### config.mk
export PLATFORM = asap7
export DESIGN_NAME = uart_rx_flat
export DESIGN_NICKNAME = d
export VERILOG_FILES = /design/src/rtl/uart_rx_if.sv /design/src/rtl/uart_rx.sv /design/src/flat_wrapper.sv
export SDC_FILE = /design/constraint.sdc
export NUM_CORES = 1
export LEC_CHECK = 0
export ABC_AREA = 1
export BUFFER_PORTS_ARGS = -buffer_cell BUFx2_ASAP7_75t_R
export CAP_MARGIN = 20
export CORE_MARGIN = 1.2
export CORE_UTILIZATION = 30
export CORNER = TC
export CTS_CLUSTER_DIAMETER = 10
export DETAILED_ROUTE_END_ITERATION = 6
export GPL_ROUTABILITY_DRIVEN = 0
export SYNTH_ARGS = -nofsm -noshare
export SYNTH_HDL_FRONTEND = slang
export SYNTH_SLANG_ARGS = --single-unit
export TNS_END_PERCENT = 20
### constraint.sdc
# times in ps, capacitances in fF
create_clock -name i_clk -period 290 [get_ports i_clk]
set_input_delay 14.5 -clock i_clk [delete_from_list [all_inputs] [get_ports i_clk]]
set_output_delay 14.5 -clock i_clk [all_outputs]
set_load 2 [all_outputs]
### src/rtl/uart_rx_if.sv
// uart_rx_if: output bundle of the UART receiver towards its downstream consumer.
//   o_data       received byte, held until the next good frame
//   o_valid      one-cycle pulse, o_data is new
//   o_frame_err  one-cycle pulse, stop bit sampled low
//   o_parity_err one-cycle pulse alongside o_valid on parity mismatch (0 without parity)
// Modports: master = receiver side (drives), slave = consumer side (observes).
interface uart_rx_if #(
  parameter int unsigned NB_DATA = 8
) ();
  logic [NB_DATA-1:0] o_data;
  logic               o_valid;
  logic               o_frame_err;
  logic               o_parity_err;

  modport master (
    output o_data,
    output o_valid,
    output o_frame_err,
    output o_parity_err
  );

  modport slave (
    input o_data,
    input o_valid,
    input o_frame_err,
    input o_parity_err
  );
endinterface

### src/rtl/uart_rx.sv
// uart_rx: 16x-oversampling UART receiver, 8N1 (or 8E1), LSB first, idle-high line.
// Optional even parity is enabled by defining the macro UART_RX_PARITY_EN.
// Ports:
//   i_clk      system clock, rising edge
//   i_reset    synchronous active-high reset
//   i_tick     oversampling tick, N_TICKS pulses per bit period
//   i_rx_data  serial line, asynchronous to i_clk
//   rx_if      uart_rx_if.master: o_data / o_valid / o_frame_err / o_parity_err
module uart_rx #(
  parameter int unsigned NB_DATA = 8,
  parameter int unsigned N_TICKS = 16
) (
  input  logic      i_clk,
  input  logic      i_reset,
  input  logic      i_tick,
  input  logic      i_rx_data,
  uart_rx_if.master rx_if
);

  localparam int unsigned TickW = (N_TICKS > 1) ? $clog2(N_TICKS) : 1;
  localparam int unsigned BitW  = $clog2(NB_DATA + 1);

  localparam logic [TickW-1:0] TickMid  = TickW'(N_TICKS / 2 - 1);
  localparam logic [TickW-1:0] TickLast = TickW'(N_TICKS - 1);
  localparam logic [BitW-1:0]  BitLast  = BitW'(NB_DATA - 1);

  typedef enum logic [5:0] {
    StIdle   = 6'b000001,
    StStart  = 6'b000010,
    StData   = 6'b000100,
    StParity = 6'b001000,
    StStop   = 6'b010000,
    StBreak  = 6'b100000
  } state_e;

  state_e             state_q, state_d;
  logic [TickW-1:0]   tick_cnt_q, tick_cnt_d;
  logic [BitW-1:0]    bit_cnt_q, bit_cnt_d;
  logic [NB_DATA-1:0] shift_q, shift_d;
  logic [NB_DATA-1:0] data_q, data_d;
  logic               valid_q, valid_d;
  logic               ferr_q, ferr_d;
  logic               rx_meta_q, rx_sync_q;
`ifdef UART_RX_PARITY_EN
  logic               par_bit_q, par_bit_d;
  logic               perr_q, perr_d;
`endif

  // Sample point reached on this cycle for the current bit period.
  logic mid_hit, end_hit;
  assign mid_hit = i_tick && (tick_cnt_q == TickMid);
  assign end_hit = i_tick && (tick_cnt_q == TickLast);

  always_ff @(posedge i_clk) begin
    if (i_reset) begin
      // Sync FFs reset to the idle level so reset never looks like a start bit.
      rx_meta_q  <= 1'b1;
      rx_sync_q  <= 1'b1;
      state_q    <= StIdle;
      tick_cnt_q <= '0;
      bit_cnt_q  <= '0;
      shift_q    <= '0;
      data_q     <= '0;
      valid_q    <= 1'b0;
      ferr_q     <= 1'b0;
`ifdef UART_RX_PARITY_EN
      par_bit_q  <= 1'b0;
      perr_q     <= 1'b0;
`endif
    end else begin
      rx_meta_q  <= i_rx_data;
      rx_sync_q  <= rx_meta_q;
      state_q    <= state_d;
      tick_cnt_q <= tick_cnt_d;
      bit_cnt_q  <= bit_cnt_d;
      shift_q    <= shift_d;
      data_q     <= data_d;
      valid_q    <= valid_d;
      ferr_q     <= ferr_d;
`ifdef UART_RX_PARITY_EN
      par_bit_q  <= par_bit_d;
      perr_q     <= perr_d;
`endif
    end
  end

  always_comb begin
    state_d    = state_q;
    tick_cnt_d = tick_cnt_q;
    bit_cnt_d  = bit_cnt_q;
    shift_d    = shift_q;
    data_d     = data_q;
    valid_d    = 1'b0;
    ferr_d     = 1'b0;
`ifdef UART_RX_PARITY_EN
    par_bit_d  = par_bit_q;
    perr_d     = 1'b0;
`endif

    unique case (state_q)
      StIdle: begin
        if (!rx_sync_q) begin
          state_d    = StStart;
          tick_cnt_d = '0;
        end
      end

      StStart: begin
        if (mid_hit) begin
          // A line that is high again by mid start bit was a glitch.
          if (!rx_sync_q) begin
            state_d    = StData;
            tick_cnt_d = '0;
            bit_cnt_d  = '0;
          end else begin
            state_d    = StIdle;
          end
        end else if (i_tick) begin
          tick_cnt_d = tick_cnt_q + 1'b1;
        end
      end

      StData: begin
        if (end_hit) begin
          shift_d    = {rx_sync_q, shift_q[NB_DATA-1:1]};
          tick_cnt_d = '0;
          bit_cnt_d  = bit_cnt_q + 1'b1;
          if (bit_cnt_q == BitLast) begin
`ifdef UART_RX_PARITY_EN
            state_d = StParity;
`else
            state_d = StStop;
`endif
          end
        end else if (i_tick) begin
          tick_cnt_d = tick_cnt_q + 1'b1;
        end
      end

      StParity: begin
`ifdef UART_RX_PARITY_EN
        if (end_hit) begin
          par_bit_d  = rx_sync_q;
          tick_cnt_d = '0;
          state_d    = StStop;
        end else if (i_tick) begin
          tick_cnt_d = tick_cnt_q + 1'b1;
        end
`else
        state_d = StIdle;
`endif
      end

      StStop: begin
        if (end_hit) begin
          tick_cnt_d = '0;
          if (rx_sync_q) begin
            data_d  = shift_q;
            valid_d = 1'b1;
`ifdef UART_RX_PARITY_EN
            perr_d  = (^shift_q) ^ par_bit_q;
`endif
            state_d = StIdle;
          end else begin
            ferr_d  = 1'b1;
            state_d = StBreak;
          end
        end else if (i_tick) begin
          tick_cnt_d = tick_cnt_q + 1'b1;
        end
      end

      StBreak: begin
        // Wait out a held-low line so it cannot re-trigger frames.
        if (rx_sync_q) begin
          state_d = StIdle;
        end
      end

      default: begin
        state_d = StIdle;
      end
    endcase
  end

  assign rx_if.o_data      = data_q;
  assign rx_if.o_valid     = valid_q;
  assign rx_if.o_frame_err = ferr_q;
`ifdef UART_RX_PARITY_EN
  assign rx_if.o_parity_err = perr_q;
`else
  assign rx_if.o_parity_err = 1'b0;
`endif

endmodule

### src/flat_wrapper.sv
// flat-port wrapper written by rule: the top's interface ports become plain ports
module uart_rx_flat 
#(
  parameter int unsigned NB_DATA = 8,
  parameter int unsigned N_TICKS = 16
)
  (i_clk, i_reset, i_tick, i_rx_data, rx_if_o_data, rx_if_o_valid, rx_if_o_frame_err, rx_if_o_parity_err);
  uart_rx_if #(.NB_DATA(NB_DATA)) rx_if_i ();
  input  logic i_clk;
  input  logic i_reset;
  input  logic i_tick;
  input  logic i_rx_data;
  output wire logic [$bits(rx_if_i.o_data)-1:0] rx_if_o_data;
  output wire logic [$bits(rx_if_i.o_valid)-1:0] rx_if_o_valid;
  output wire logic [$bits(rx_if_i.o_frame_err)-1:0] rx_if_o_frame_err;
  output wire logic [$bits(rx_if_i.o_parity_err)-1:0] rx_if_o_parity_err;
  assign rx_if_o_data = rx_if_i.o_data;
  assign rx_if_o_valid = rx_if_i.o_valid;
  assign rx_if_o_frame_err = rx_if_i.o_frame_err;
  assign rx_if_o_parity_err = rx_if_i.o_parity_err;
  uart_rx #(.NB_DATA(NB_DATA), .N_TICKS(N_TICKS)) u_core (.i_clk(i_clk), .i_reset(i_reset), .i_tick(i_tick), .i_rx_data(i_rx_data), .rx_if(rx_if_i));
endmodule
### asap7_excerpts/config.mk
# Some lines of asap7/config.mk
# The design's config.mk overrides what is set with ?=.
export DONT_USE_CELLS          = *x1p*_ASAP7* *xp*_ASAP7*
export DONT_USE_CELLS          += SDF* ICG*
export IO_PLACER_H             ?= M4
export IO_PLACER_V             ?= M5
export MIN_ROUTING_LAYER       ?= M2
export MIN_CLK_ROUTING_LAYER   ?= M4
export MAX_ROUTING_LAYER       ?= M7
### asap7_excerpts/tech.lef
# Some lines of asap7/lef/asap7_tech_1x_201209.lef
LAYER M2
  TYPE ROUTING ;
  DIRECTION HORIZONTAL ;
  WIDTH 0.018 ;
  PITCH 0.045 0.036 ;
END M2
LAYER M3
  TYPE ROUTING ;
  DIRECTION VERTICAL ;
  PITCH 0.036 ;
  WIDTH 0.018 ;
END M3
LAYER M4
  TYPE ROUTING ;
  DIRECTION HORIZONTAL ;
  PITCH 0.048 ;
  WIDTH 0.024 ;
END M4
LAYER M5
  TYPE ROUTING ;
  DIRECTION VERTICAL ;
  PITCH 0.048 ;
  WIDTH 0.024 ;
END M5
LAYER M6
  TYPE ROUTING ;
  DIRECTION HORIZONTAL ;
  PITCH 0.064 ;
  WIDTH 0.032 ;
END M6
LAYER M7
  TYPE ROUTING ;
  DIRECTION VERTICAL ;
  PITCH 0.064 ;
  WIDTH 0.032 ;
  TYPE ROUTING ;
  DIRECTION VERTICAL ;
END M7
# Some lines of asap7/lef/asap7sc7p5t_28_R_1x_220121a.lef
SITE asap7sc7p5t
  CLASS CORE ;
  SIZE 0.054 BY 0.270 ;
END asap7sc7p5t
### asap7_excerpts/setRC.tcl
# Some lines of asap7/setRC.tcl
# kohm/um and fF/um, for estimates until the routed wires are extracted.
set_layer_rc -layer M2 -resistance 4.62311E-02 -capacitance 1.84542E-01
set_layer_rc -layer M3 -resistance 3.63251E-02 -capacitance 1.53955E-01
set_layer_rc -layer M4 -resistance 2.03083E-02 -capacitance 1.89434E-01
set_layer_rc -layer M5 -resistance 1.93005E-02 -capacitance 1.71593E-01
set_layer_rc -layer M6 -resistance 1.18619E-02 -capacitance 1.76146E-01
set_layer_rc -layer M7 -resistance 1.25311E-02 -capacitance 1.47030E-01
set_wire_rc -signal -resistance 3.23151E-02 -capacitance 1.73323E-01
set_wire_rc -clock -resistance 5.13971E-02 -capacitance 1.44549E-01
### asap7_excerpts/cells.lib
/* An excerpt, not the whole library; the values are those that the flow read. Cells: for some kinds
   of gate, the type with the most instances after synthesis of run 1. It also covers part of the
   worst setup path after synthesis of run 1. Some of that path's arcs have their delay table, with
   only the index points near the path's slews and loads. Units and nominal conditions, the same in
   each file, are given once. Everything else is left out. */
/* asap7/lib/NLDM/asap7sc7p5t_AO_RVT_TT_nldm_211120.lib.gz */
library (asap7sc7p5t_AO_RVT_TT_nldm_211120) {
  delay_model : table_lookup;
  capacitive_load_unit (1,ff);
  leakage_power_unit : "1pW";
  time_unit : "1ps";
  voltage_unit : "1V";
  nom_temperature : 25;
  nom_voltage : 0.7;
  operating_conditions (PVT_0P7V_25C) {
    process : 1;
    temperature : 25;
    voltage : 0.7;
  }
  lu_table_template (delay_template_7x7_x1) {
    variable_1 : input_net_transition;
    variable_2 : total_output_net_capacitance;
  }
  cell (AO21x1_ASAP7_75t_R) {
    area : 0.08748;
    pin (Y) {
      direction : output;
      function : "(A1 * A2) + (B)";
      max_capacitance : 46.08;
      timing () {
        related_pin : "A2";
        timing_sense : positive_unate;
        timing_type : combinational;
        cell_fall (delay_template_7x7_x1) {
          index_1 ("20, 40");
          index_2 ("0.72, 1.44");
          values ( \
            "23.3386, 26.3504", \
            "28.2761, 31.4172" \
          );
        }
      }
    }
    pin (A1) {
      direction : input;
      capacitance : 0.556025;
    }
    pin (A2) {
      direction : input;
      capacitance : 0.57002;
    }
    pin (B) {
      direction : input;
      capacitance : 0.570737;
    }
  }
  cell (AOI21x1_ASAP7_75t_R) {
    area : 0.11664;
    leakage_power () {
      value : 126.959;
    }
    pin (Y) {
      direction : output;
      function : "(!A1 * !B) + (!A2 * !B)";
      max_capacitance : 23.04;
    }
    pin (A1) {
      direction : input;
      capacitance : 1.11252;
    }
    pin (A2) {
      direction : input;
      capacitance : 0.963289;
    }
    pin (B) {
      direction : input;
      capacitance : 1.13437;
    }
  }
}
/* asap7/lib/NLDM/asap7sc7p5t_INVBUF_RVT_TT_nldm_220122.lib.gz */
library (asap7sc7p5t_INVBUF_RVT_TT_nldm_211120) {
  lu_table_template (delay_template_7x7_x1) {
    variable_1 : input_net_transition;
    variable_2 : total_output_net_capacitance;
  }
  cell (INVx1_ASAP7_75t_R) {
    area : 0.04374;
    leakage_power () {
      value : 51.1588;
    }
    pin (Y) {
      direction : output;
      function : "!A";
      max_capacitance : 46.08;
      timing () {
        related_pin : "A";
        timing_sense : negative_unate;
        timing_type : combinational;
        cell_fall (delay_template_7x7_x1) {
          index_1 ("20, 40");
          index_2 ("1.44, 2.88, 5.76, 11.52");
          values ( \
            "13.3743, 18.4017, 27.697, 46.399", \
            "17.8226, 24.5832, 35.049, 53.655" \
          );
        }
      }
    }
    pin (A) {
      direction : input;
      capacitance : 0.619928;
    }
  }
}
/* asap7/lib/NLDM/asap7sc7p5t_SEQ_RVT_TT_nldm_220123.lib */
library (asap7sc7p5t_SEQ_RVT_TT_nldm_220123) {
  lu_table_template (delay_template_7x7) {
    variable_1 : input_net_transition;
    variable_2 : total_output_net_capacitance;
  }
  cell (DFFHQNx1_ASAP7_75t_R) {
    area : 0.2916;
    leakage_power () {
      value : 229.737;
    }
    pin (QN) {
      direction : output;
      function : "IQN";
      max_capacitance : 46.08;
      timing () {
        related_pin : "CLK";
        timing_sense : non_unate;
        timing_type : rising_edge;
        cell_fall (delay_template_7x7) {
          index_1 ("5, 10");
          index_2 ("2.88, 5.76");
          values ( \
            "58.9449, 71.3712", \
            "60.6831, 73.1098" \
          );
        }
      }
    }
    pin (CLK) {
      direction : input;
      capacitance : 0.474736;
    }
    pin (D) {
      direction : input;
      capacitance : 0.558822;
    }
    ff (IQN,IQNN) {
      clocked_on : "CLK";
      next_state : "!D";
    }
  }
}
/* asap7/lib/NLDM/asap7sc7p5t_SIMPLE_RVT_TT_nldm_211120.lib.gz */
library (asap7sc7p5t_SIMPLE_RVT_TT_nldm_211120) {
  lu_table_template (delay_template_7x7_x1) {
    variable_1 : input_net_transition;
    variable_2 : total_output_net_capacitance;
  }
  cell (NAND2x1_ASAP7_75t_R) {
    area : 0.08748;
    leakage_power () {
      value : 91.2355;
    }
    pin (Y) {
      direction : output;
      function : "(!A) + (!B)";
      max_capacitance : 46.08;
    }
    pin (A) {
      direction : input;
      capacitance : 0.990183;
    }
    pin (B) {
      direction : input;
      capacitance : 0.990331;
    }
  }
  cell (NOR2x1_ASAP7_75t_R) {
    area : 0.08748;
    leakage_power () {
      value : 82.0628;
    }
    pin (Y) {
      direction : output;
      function : "(!A * !B)";
      max_capacitance : 46.08;
      timing () {
        related_pin : "A";
        timing_sense : negative_unate;
        timing_type : combinational;
        cell_rise (delay_template_7x7_x1) {
          index_1 ("20, 40");
          index_2 ("1.44, 2.88");
          values ( \
            "16.6966, 22.4117", \
            "20.6124, 27.3509" \
          );
        }
      }
    }
    pin (A) {
      direction : input;
      capacitance : 1.00136;
    }
    pin (B) {
      direction : input;
      capacitance : 1.01718;
    }
  }
}
# The excerpt's cells in the synthesized netlist of run 1
# synth_cells_by_type
cell_type	count	area_um2
DFFHQNx1	33	9.623
NAND2x1	33	2.887
INVx1	30	1.312
NOR2x1	18	1.575
AOI21x1	17	1.983
AO21x1	5	0.437
types not in the excerpt (22)	75	8.923
all cells	211	26.740

# Worst setup path after synthesis of run 1, arc by arc
# No wires, ideal clock.
# synth_launch
kind	register -> register
launch_clk_at_ps	0.0
# synth_arcs
cell_type	arc	edge_in_out	input_transition_ps	fanout	output_load_fF	arc_delay_ps	out_arrival_ps
DFFHQNx1	CLK->QN	rise->fall	0.0	4	3.62	60.4	60.4
NAND2x1	A->Y	fall->rise	39.6	1	1.02	22.9	83.3
NOR2x1	B->Y	rise->fall	23.2	2	1.98	17.6	100.8
NAND2x1	B->Y	fall->rise	20.2	6	5.13	31.7	132.6
NAND2x1	B->Y	rise->fall	51.7	2	1.62	19.1	151.7
NOR2x1	A->Y	fall->rise	22.8	3	2.01	19.6	171.2
INVx1	A->Y	rise->fall	24.1	4	3.47	21.6	192.8
AO21x1	A2->Y	fall->fall	27.6	1	0.96	26.2	219.1
AOI21x1	A2->Y	fall->rise	12.4	1	0.56	11.6	230.6
# synth_path_end
t_arrival_ps	230.6
required_ps	268.5
path_slack_ps	37.9

==> key figures, run 1 <==
Clocking
  • Clk root buf: BUFx2
  • Worst-Skew Late Latency: 54 ps
  • H-tree Lvls: 2
  • CTS Sinks: 33
  • TritonCTS buffer count: 5
  • Clock Tree Buf Depth: 2
  • Clk slew on worst S/H paths: 34 ps
  • CTS tree: built
  • Post-CTS sizing: 0

Placed design
  • DP HPWL: 298 um
  • PortBufs: 13
  • DP Worst Slack: 15.3 ps
  • Placed cells: 291
  • Placement Cell Area: 29.5 um^2

Routing
  • Post-route antenna net violation count: 0
  • DR pass1 iterations: 4
  • WL/cell: 1.29 um
  • Initial DRC Count: 41
  • Via density per instance: 5.44
  • Vias: 1669
  • Drt drc: 0
  • Routed Wire Length: 395 um

Timing
  • Hold Worst Slack: 12.8 ps
  • FMAX: 3.68 GHz
  • RSZ-0062 raised after global routing: no
  • Setup ws final: 18.1 ps
  • Fin Clk Skew: 5.13 ps
  • Final setup TNS: 0 ps
  • Fin crit share: 0.938
  • Final Hold Viols: 0
  • Headroom to the max-slew limit: 0.652
  • # setup viols final: 0
  • Pins Over Slew Limit: 0
  • Worst-Margin Slew: 111 ps
  • Min Clock Period, post-route: 272 ps

Global routing
  • Largest net degree at the start of global routing: 20
  • First-pass GRT wire length: 693 um
  • GR Util All Layers: 0.0380
  • Total grt overflow: 0
  • Vias in the first global route: 1597

Finish
  • Ratio of cells with drive above 1 in the final layout: 0.339
  • Post-Layout Cell Count: 307
  • Diode count: 0
  • Utilization after layout: 0.361
  • Final Cell Area: 31.2 um^2
  • Area grow syn2layout: 16.6%
  • NumNets Final: 242

Synth
  • Yosys cell types: 28
  • Cell count after synthesis: 211
  • YS warnings: 1
  • Mapped Area: 26.7 um^2
  • Seq/Total Area, Yosys: 0.360
  • Syn avg cell area: 0.127 um^2
  • Synth Register Bits: 33
  • Syn nets: 215

Floorplanning
  • Die Y: 11.8 um
  • Die X: 11.8 um
  • Row cnt: 34
  • Core ar.: 86.3 um^2
  • Initial Util: 0.310
  • I/O Pins: 15
  • Die area: 140 um^2

Pwr
  • Overall Power: 0.267 mW
  • Lkg Pwr: 29.2 nW
  • Pwr per Cell Area: 8580 nW/um^2
  • Peak VDD IR: 2.35 mV

Setup path
  • Most frequent CP cell: NAND2x1
  • Slowest cell on the critical path: DFFHQNx1
  • CP max FO: 6
  • CP Data Required Time: 328 ps
  • CP Capture Type: register
  • Critical path cell sequence: NAND2x1 -> NOR2x1 -> NAND2x1 -> BUFx3 -> NOR2x1 -> NOR2x1 -> INVx2 -> NAND2x1 -> NAND2x1 -> AOI21x1
  • Arr. time, crit path: 310 ps
  • Slowest cell delay on critical path: 71 ps
  • Crit path kind: register to register
  • Critical path startpoint category: register

Status
  • Run status: finished, final reports clean

Hold path
  • Hold WC Path Type: primary input to register

Flow run
  • Max-cap violations: 0
[logic make-up after synthesis]
| family | after synthesis | share of synthesized area |
|---|---|---|
| simple gates | 80 | 0.316 |
| compound gates | 48 | 0.204 |
| buf+inv | 46 | 0.0998 |
| flops | 33 | 0.360 |
| xor+xnor | 3 | 0.0180 |
| other cells | 1 | 0.00164 |
[report_power, final]
part	internal, mW	leakage [nW]	switching [mW]
sequential	0.135	7.22	0.00117
clock	0.0593	1.27	0.0498
combinational	0.00786	20.7	0.0143
[final timing paths]
kind,start,endpoint,slack (ps),cells after the start
max,u_core.state_q[2],u_core.bit_cnt_q[2],18,10
min,i_rx_data,u_core.rx_meta_q,13,4
max reg2reg,u_core.state_q[2],u_core.bit_cnt_q[2],18,10
min reg2reg,u_core.rx_meta_q,u_core.rx_sync_q,45,1
[layer usage]
metal | vias up | global-route usage | wire [um]
M7 | - | 0 | 0
M6 | 0 | 0 | 0
M5 | 0 | 0.0134 | 13
M4 | 14 | 0.0148 | 22
M3 | 48 | 0.0721 | 183
M2 | 888 | 0.0857 | 176
M1 | 719 | - | -
[state kept, by name, indices dropped and copies added (netlist names)]
register                  count
u_core.rx_sync_q              1
u_core.rx_if.o_frame_err      1
u_core.shift_q                8
u_core.rx_if.o_data           8
u_core.rx_meta_q              1
u_core.tick_cnt_q             4
u_core.state_q                5
u_core.bit_cnt_q              4
u_core.rx_if.o_valid          1
[worst max-delay path, delay by kind of cell, from the launching register on]
family                 cells  cell delay, ps
DFF                        1              71
AOI/OAI and AO/OA          1              12
buffers and inverters      2              43
and+or+nand+nor            7             129
[cells in the mapped netlist]
master    number  area share
NAND2x1       33        0.11
AOI21x1       17       0.074
AND3x4         1      0.0076
INVx1         30       0.049
NAND2x2        5       0.027
TIELOx1        1      0.0016
NOR2x2         3       0.016
OAI21x1        6       0.026
OA211x2       16       0.070
OA21x2         3       0.011
NOR2x1        18       0.059
BUFx2          4       0.011
XOR2x2         2       0.012
AND4x1         1      0.0038
NAND3x2        1       0.011
OR2x2          2      0.0065
NAND3x1        7       0.042
AOI211x1       1      0.0065
AND3x1         4       0.013
BUFx6f         3       0.016
AND2x2         3      0.0098
INVx5          1      0.0038
INVx2          6       0.013
AO21x1         5       0.016
XNOR2x2        1      0.0060
DFFHQNx1      33        0.36
INVx4          2      0.0065
NOR3x1         2       0.012
[layout make-up]
class	count	area [um^2]
clock inverter	1	0.0729
inverter	39	1.94
tie	1	0.0437
multi-input combinational	131	14.4
timing repair buffer	27	2.19
clock buffer	7	0.919
tap	68	1.98
sequential	33	9.62
fill	443	55.1
[placed cells by master, fill, tap and decap left out, drive strengths merged, types with 5 or more instances in the layout]
cell / count
NAND2: 38
NOR2: 21
OAI21: 6
AOI21: 17
AO21: 5
AND3: 5
DFFHQN: 33
BUF: 34
NAND3: 8
INV: 40
OA211: 16
[repair_timing]
item / 4_1_cts / 5_1_grt
hold buffers: 3 / 0
setup buffers: 0 / 5
setup endpoints to repair: 0 / 2
hold endpoints to repair: 11 / 0
Note: power is estimated with default switching activity, not from simulation.
==> run 2: changes to the inputs <==
--- a/config.mk
+++ b/config.mk
@@ -5,7 +5,6 @@
 export SDC_FILE = /design/constraint.sdc
 export NUM_CORES = 1
 export LEC_CHECK = 0
-export ABC_AREA = 1
 export BUFFER_PORTS_ARGS = -buffer_cell BUFx2_ASAP7_75t_R
 export CAP_MARGIN = 20
 export CORE_MARGIN = 1.2
==> run 2 against run 1 <==
Critical path type unchanged; fmax down 4.4%; worst setup slack got worse by 13 ps; largest cell class unchanged; synthesized cell count fell by 9.5%.
==> key figures, run 2 <==
Setup path
  • Worst R2R Start: u_core.tick_cnt_q[1]
  • Worst path top cell family by delay: simple AND/OR/NAND/NOR gates
  • Crit path from: u_core.tick_cnt_q[1]
  • Most frequent CP cell: OR5x1
  • CP max FO: 17 (+11)
  • Critical path startpoint category: register
  • Buf/Inv on CP: 1 (-1)
  • Critical path cell sequence: OR5x1 -> OR5x1 -> BUFx3 -> NAND2x1 -> OA211x2
  • Crit path kind: register to register
  • WP depth: 5 (-5)
  • CP Capture Type: register
  • R2R depth: 5 (-5)
  • Slowest cell delay on critical path: 71 ps (about the same)
  • Reg2Reg Setup Slack: 5 ps (-13 ps)
  • Slowest cell on the critical path: OR5x1
  • CP Data Required Time: 329 ps (+2 ps)
  • R2r endpoint: u_core.rx_if.o_data[5]
  • Critical path endpoint: u_core.rx_if.o_data[5]
  • Arr. time, crit path: 324 ps (+14 ps)

Floorplanning
  • Core ar.: 76.5 um^2 (-11%)
  • Initial Util: 0.312 (+0.00191)
  • Row cnt: 32 (-5.9%)
  • Die Y: 11.3 um (-4.4%)
  • Die area: 128 um^2 (-8.6%)
  • I/O Pins: 15 (unchanged)
  • Die X: 11.3 um (-4.4%)

Clocking
  • Clk root buf: BUFx2
  • H-tree Lvls: 2 (unchanged)
  • CTS tree: built
  • Worst-Skew Late Latency: 52 ps (-2 ps)
  • Post-CTS sizing: 0 (unchanged)
  • Clock Tree Buf Depth: 2 (unchanged)
  • Clk slew on worst S/H paths: 32 ps (about the same)
  • CTS Sinks: 33 (unchanged)
  • TritonCTS buffer count: 5 (unchanged)

Finish
  • NumNets Final: 233 (-3.7%)
  • Area grow syn2layout: 21.3%
  • Ratio of cells with drive above 1 in the final layout: 0.370 (+0.0307)
  • Most frequent cells in the layout: DFFHQNx1, INVx1, BUFx2
  • Most common cell after layout, fill and taps aside: DFFHQNx1
  • Utilization after layout: 0.378 (+0.0170)
  • Diode count: 0 (unchanged)
  • FILL cells: 403 (-9.0%)
  • Post-Layout Cell Count: 294 (-4.2%)

Placed design
  • PortBufs: 13 (unchanged)
  • Placed cells: 277 (-4.8%)
  • DP HPWL: 294 um (-1.5%)

Synth
  • Synth Register Bits: 33 (unchanged)
  • Ys flop type: DFFHQNx1
  • Area share of the largest cell type after synthesis: 0.403 (+0.0433)
  • Seq/Total Area, Yosys: 0.403 (+0.0433)
  • Syn avg cell area: 0.125 um^2 (-1.4%)
  • Mapped Area: 23.9 um^2 (-11%)
  • Ys async rst share: 0 (unchanged)
  • YS warnings: 1 (unchanged)
  • Cell taking the most area after synthesis: DFFHQNx1
  • Top-count cell post-synth: DFFHQNx1
  • Syn nets: 195 (-9.3%)
  • Synth area leaders: DFFHQNx1, OA211x2, NAND2x1, INVx1, OR3x1
  • Cell count after synthesis: 191 (-9.5%)
  • Top cells by count, synth: DFFHQNx1, INVx1, NAND2x1, OA211x2, OR3x1
  • Yosys cell types: 29 (+3.6%)

Timing
  • Worst-Margin Slew: 151 ps (+39.6 ps)
  • Min Clock Period, post-route: 285 ps (+12.6 ps)
  • Pins Over Slew Limit: 0 (unchanged)
  • Fin crit share: 0.981 (+0.0434)
  • RSZ-0062 raised after global routing: no
  • Final setup TNS: 0 ps (unchanged)
  • FMAX: 3.51 GHz (-4.4%)
  • # setup viols final: 0 (unchanged)
  • Final Hold Viols: 0 (unchanged)
  • Fin Clk Skew: 3.79 ps (-1.33 ps)
  • Headroom to the max-slew limit: 0.529 (-0.124)

Pwr
  • Peak VDD IR: 2.72 mV (+16%)
  • Pwr per Cell Area: 9100 nW/um^2 (+6.1%)
  • Lkg Pwr: 29.1 nW (-0.30%)

Routing
  • Post-route antenna net violation count: 0 (unchanged)
  • Via density per instance: 6.08 (+12%)
  • DR pass1 iterations: 4 (unchanged)
  • Drt drc: 0 (unchanged)
  • Vias: 1788 (+7.1%)
  • WL/cell: 1.39 um (+8.4%)
  • Initial DRC Count: 45 (+9.8%)
  • Routed Wire Length: 410 um (+3.8%)

Global routing
  • GR Util All Layers: 0.0413 (+0.00326)
  • Total grt overflow: 0 (unchanged)
  • First-pass GRT wire length: 678 um (-2.2%)
  • Largest net degree at the start of global routing: 26 (+30%)
  • Vias in the first global route: 1550 (-2.9%)

Status
  • Run status: finished, final reports clean

Flow run
  • Max-cap violations: 0 (unchanged)

Hold path
  • Hold WC Path Type: primary input to register
## run 2: cell types whose count changed after synthesis, moves of 4 or more
cell     change
AND5x1       +4
AOI21x1     -13
INVx2        -5
NAND2x1     -14
NAND2x2      -5
NAND3x1      -7
NOR2x1      -11
OA21x2       +5
OR3x1       +13
OR4x1        +4
OR5x1        +4
## run 2: cell type report
| cell class | instances | area, um^2 | share of cell area |
|---|---|---|---|
| multi-input combinational | 114 | 11.7 | 0.403 |
| sequential | 33 | 9.62 | 0.332 |
| inverter | 33 | 1.46 | 0.0504 |
| timing repair buffer | 41 | 3.30 | 0.114 |
| clock buffer | 7 | 0.919 | 0.0317 |
| tap | 64 | 1.87 | 0.0645 |
| clock inverter | 1 | 0.0729 | 0.00252 |
| tie | 1 | 0.0437 | 0.00151 |
## run 2: worst min path at each step
stage          depth (start not counted)       from  slack (ps)              endpoint
3_3_place_gp                           2  i_rx_data          41      u_core.rx_meta_q
2_1_floorplan                          1  i_rx_data          25      u_core.rx_meta_q
6_report                               4    i_reset          15     u_core.state_q[1]
4_1_cts                                4    i_reset          15     u_core.state_q[1]
5_1_grt                                4     i_tick          14  u_core.tick_cnt_q[0]
3_5_place_dp                           2  i_rx_data          41      u_core.rx_meta_q
## run 2: worst min-delay path: stages
cell	delay (ps)
BUFx2	13
BUFx2	15
BUFx2	26
NOR2x1	15
## run 2: metal layers
layer	track usage	vias up	wire [um]
M5	0.0185	0	14
M1	-	734	-
M2	0.0966	959	175
M6	0	0	0
M3	0.0725	83	184
M7	0	-	0
M4	0.0153	12	35
## run 2: what timing repair did
item,in CTS,in global routing
hold buffers,7,0
endpoints found under the hold margin,7,0
setup buffers,0,2
setup endpoints to repair,0,3
## run 2: kinds of logic after synthesis
logic type | synth area share
AND/OR/NAND/NOR | 0.276
AO/OA/AOI/OAI | 0.214
buffers and inverters | 0.106
flip-flops | 0.403
other | 0.00183
## run 2: where the power goes
group / switching (mW) / internal [mW]
Sequential: 0.00123 / 0.135
Clock: 0.0482 / 0.0593
Combinational: 0.0105 / 0.00950
Total: 0.0599 / 0.203
## run 2: stage by stage
| stage | setup WS (ps) | area, um^2 | total power, mW | hold WS (ps) |
|---|---|---|---|---|
| CTS | 6.63 | 28.8 | 0.264 | 14.8 |
| detailed placement | 7.81 | 27.3 | 0.159 | 40.9 |
| finish | 5.47 | 29.0 | 0.263 | 14.8 |
| global placement | 8.13 | 27.3 | 0.159 | 41.1 |
| global route | 0.380 | 29.0 | 0.271 | 14.3 |
| floorplan | 8.18 | 23.9 | 0.155 | 24.6 |
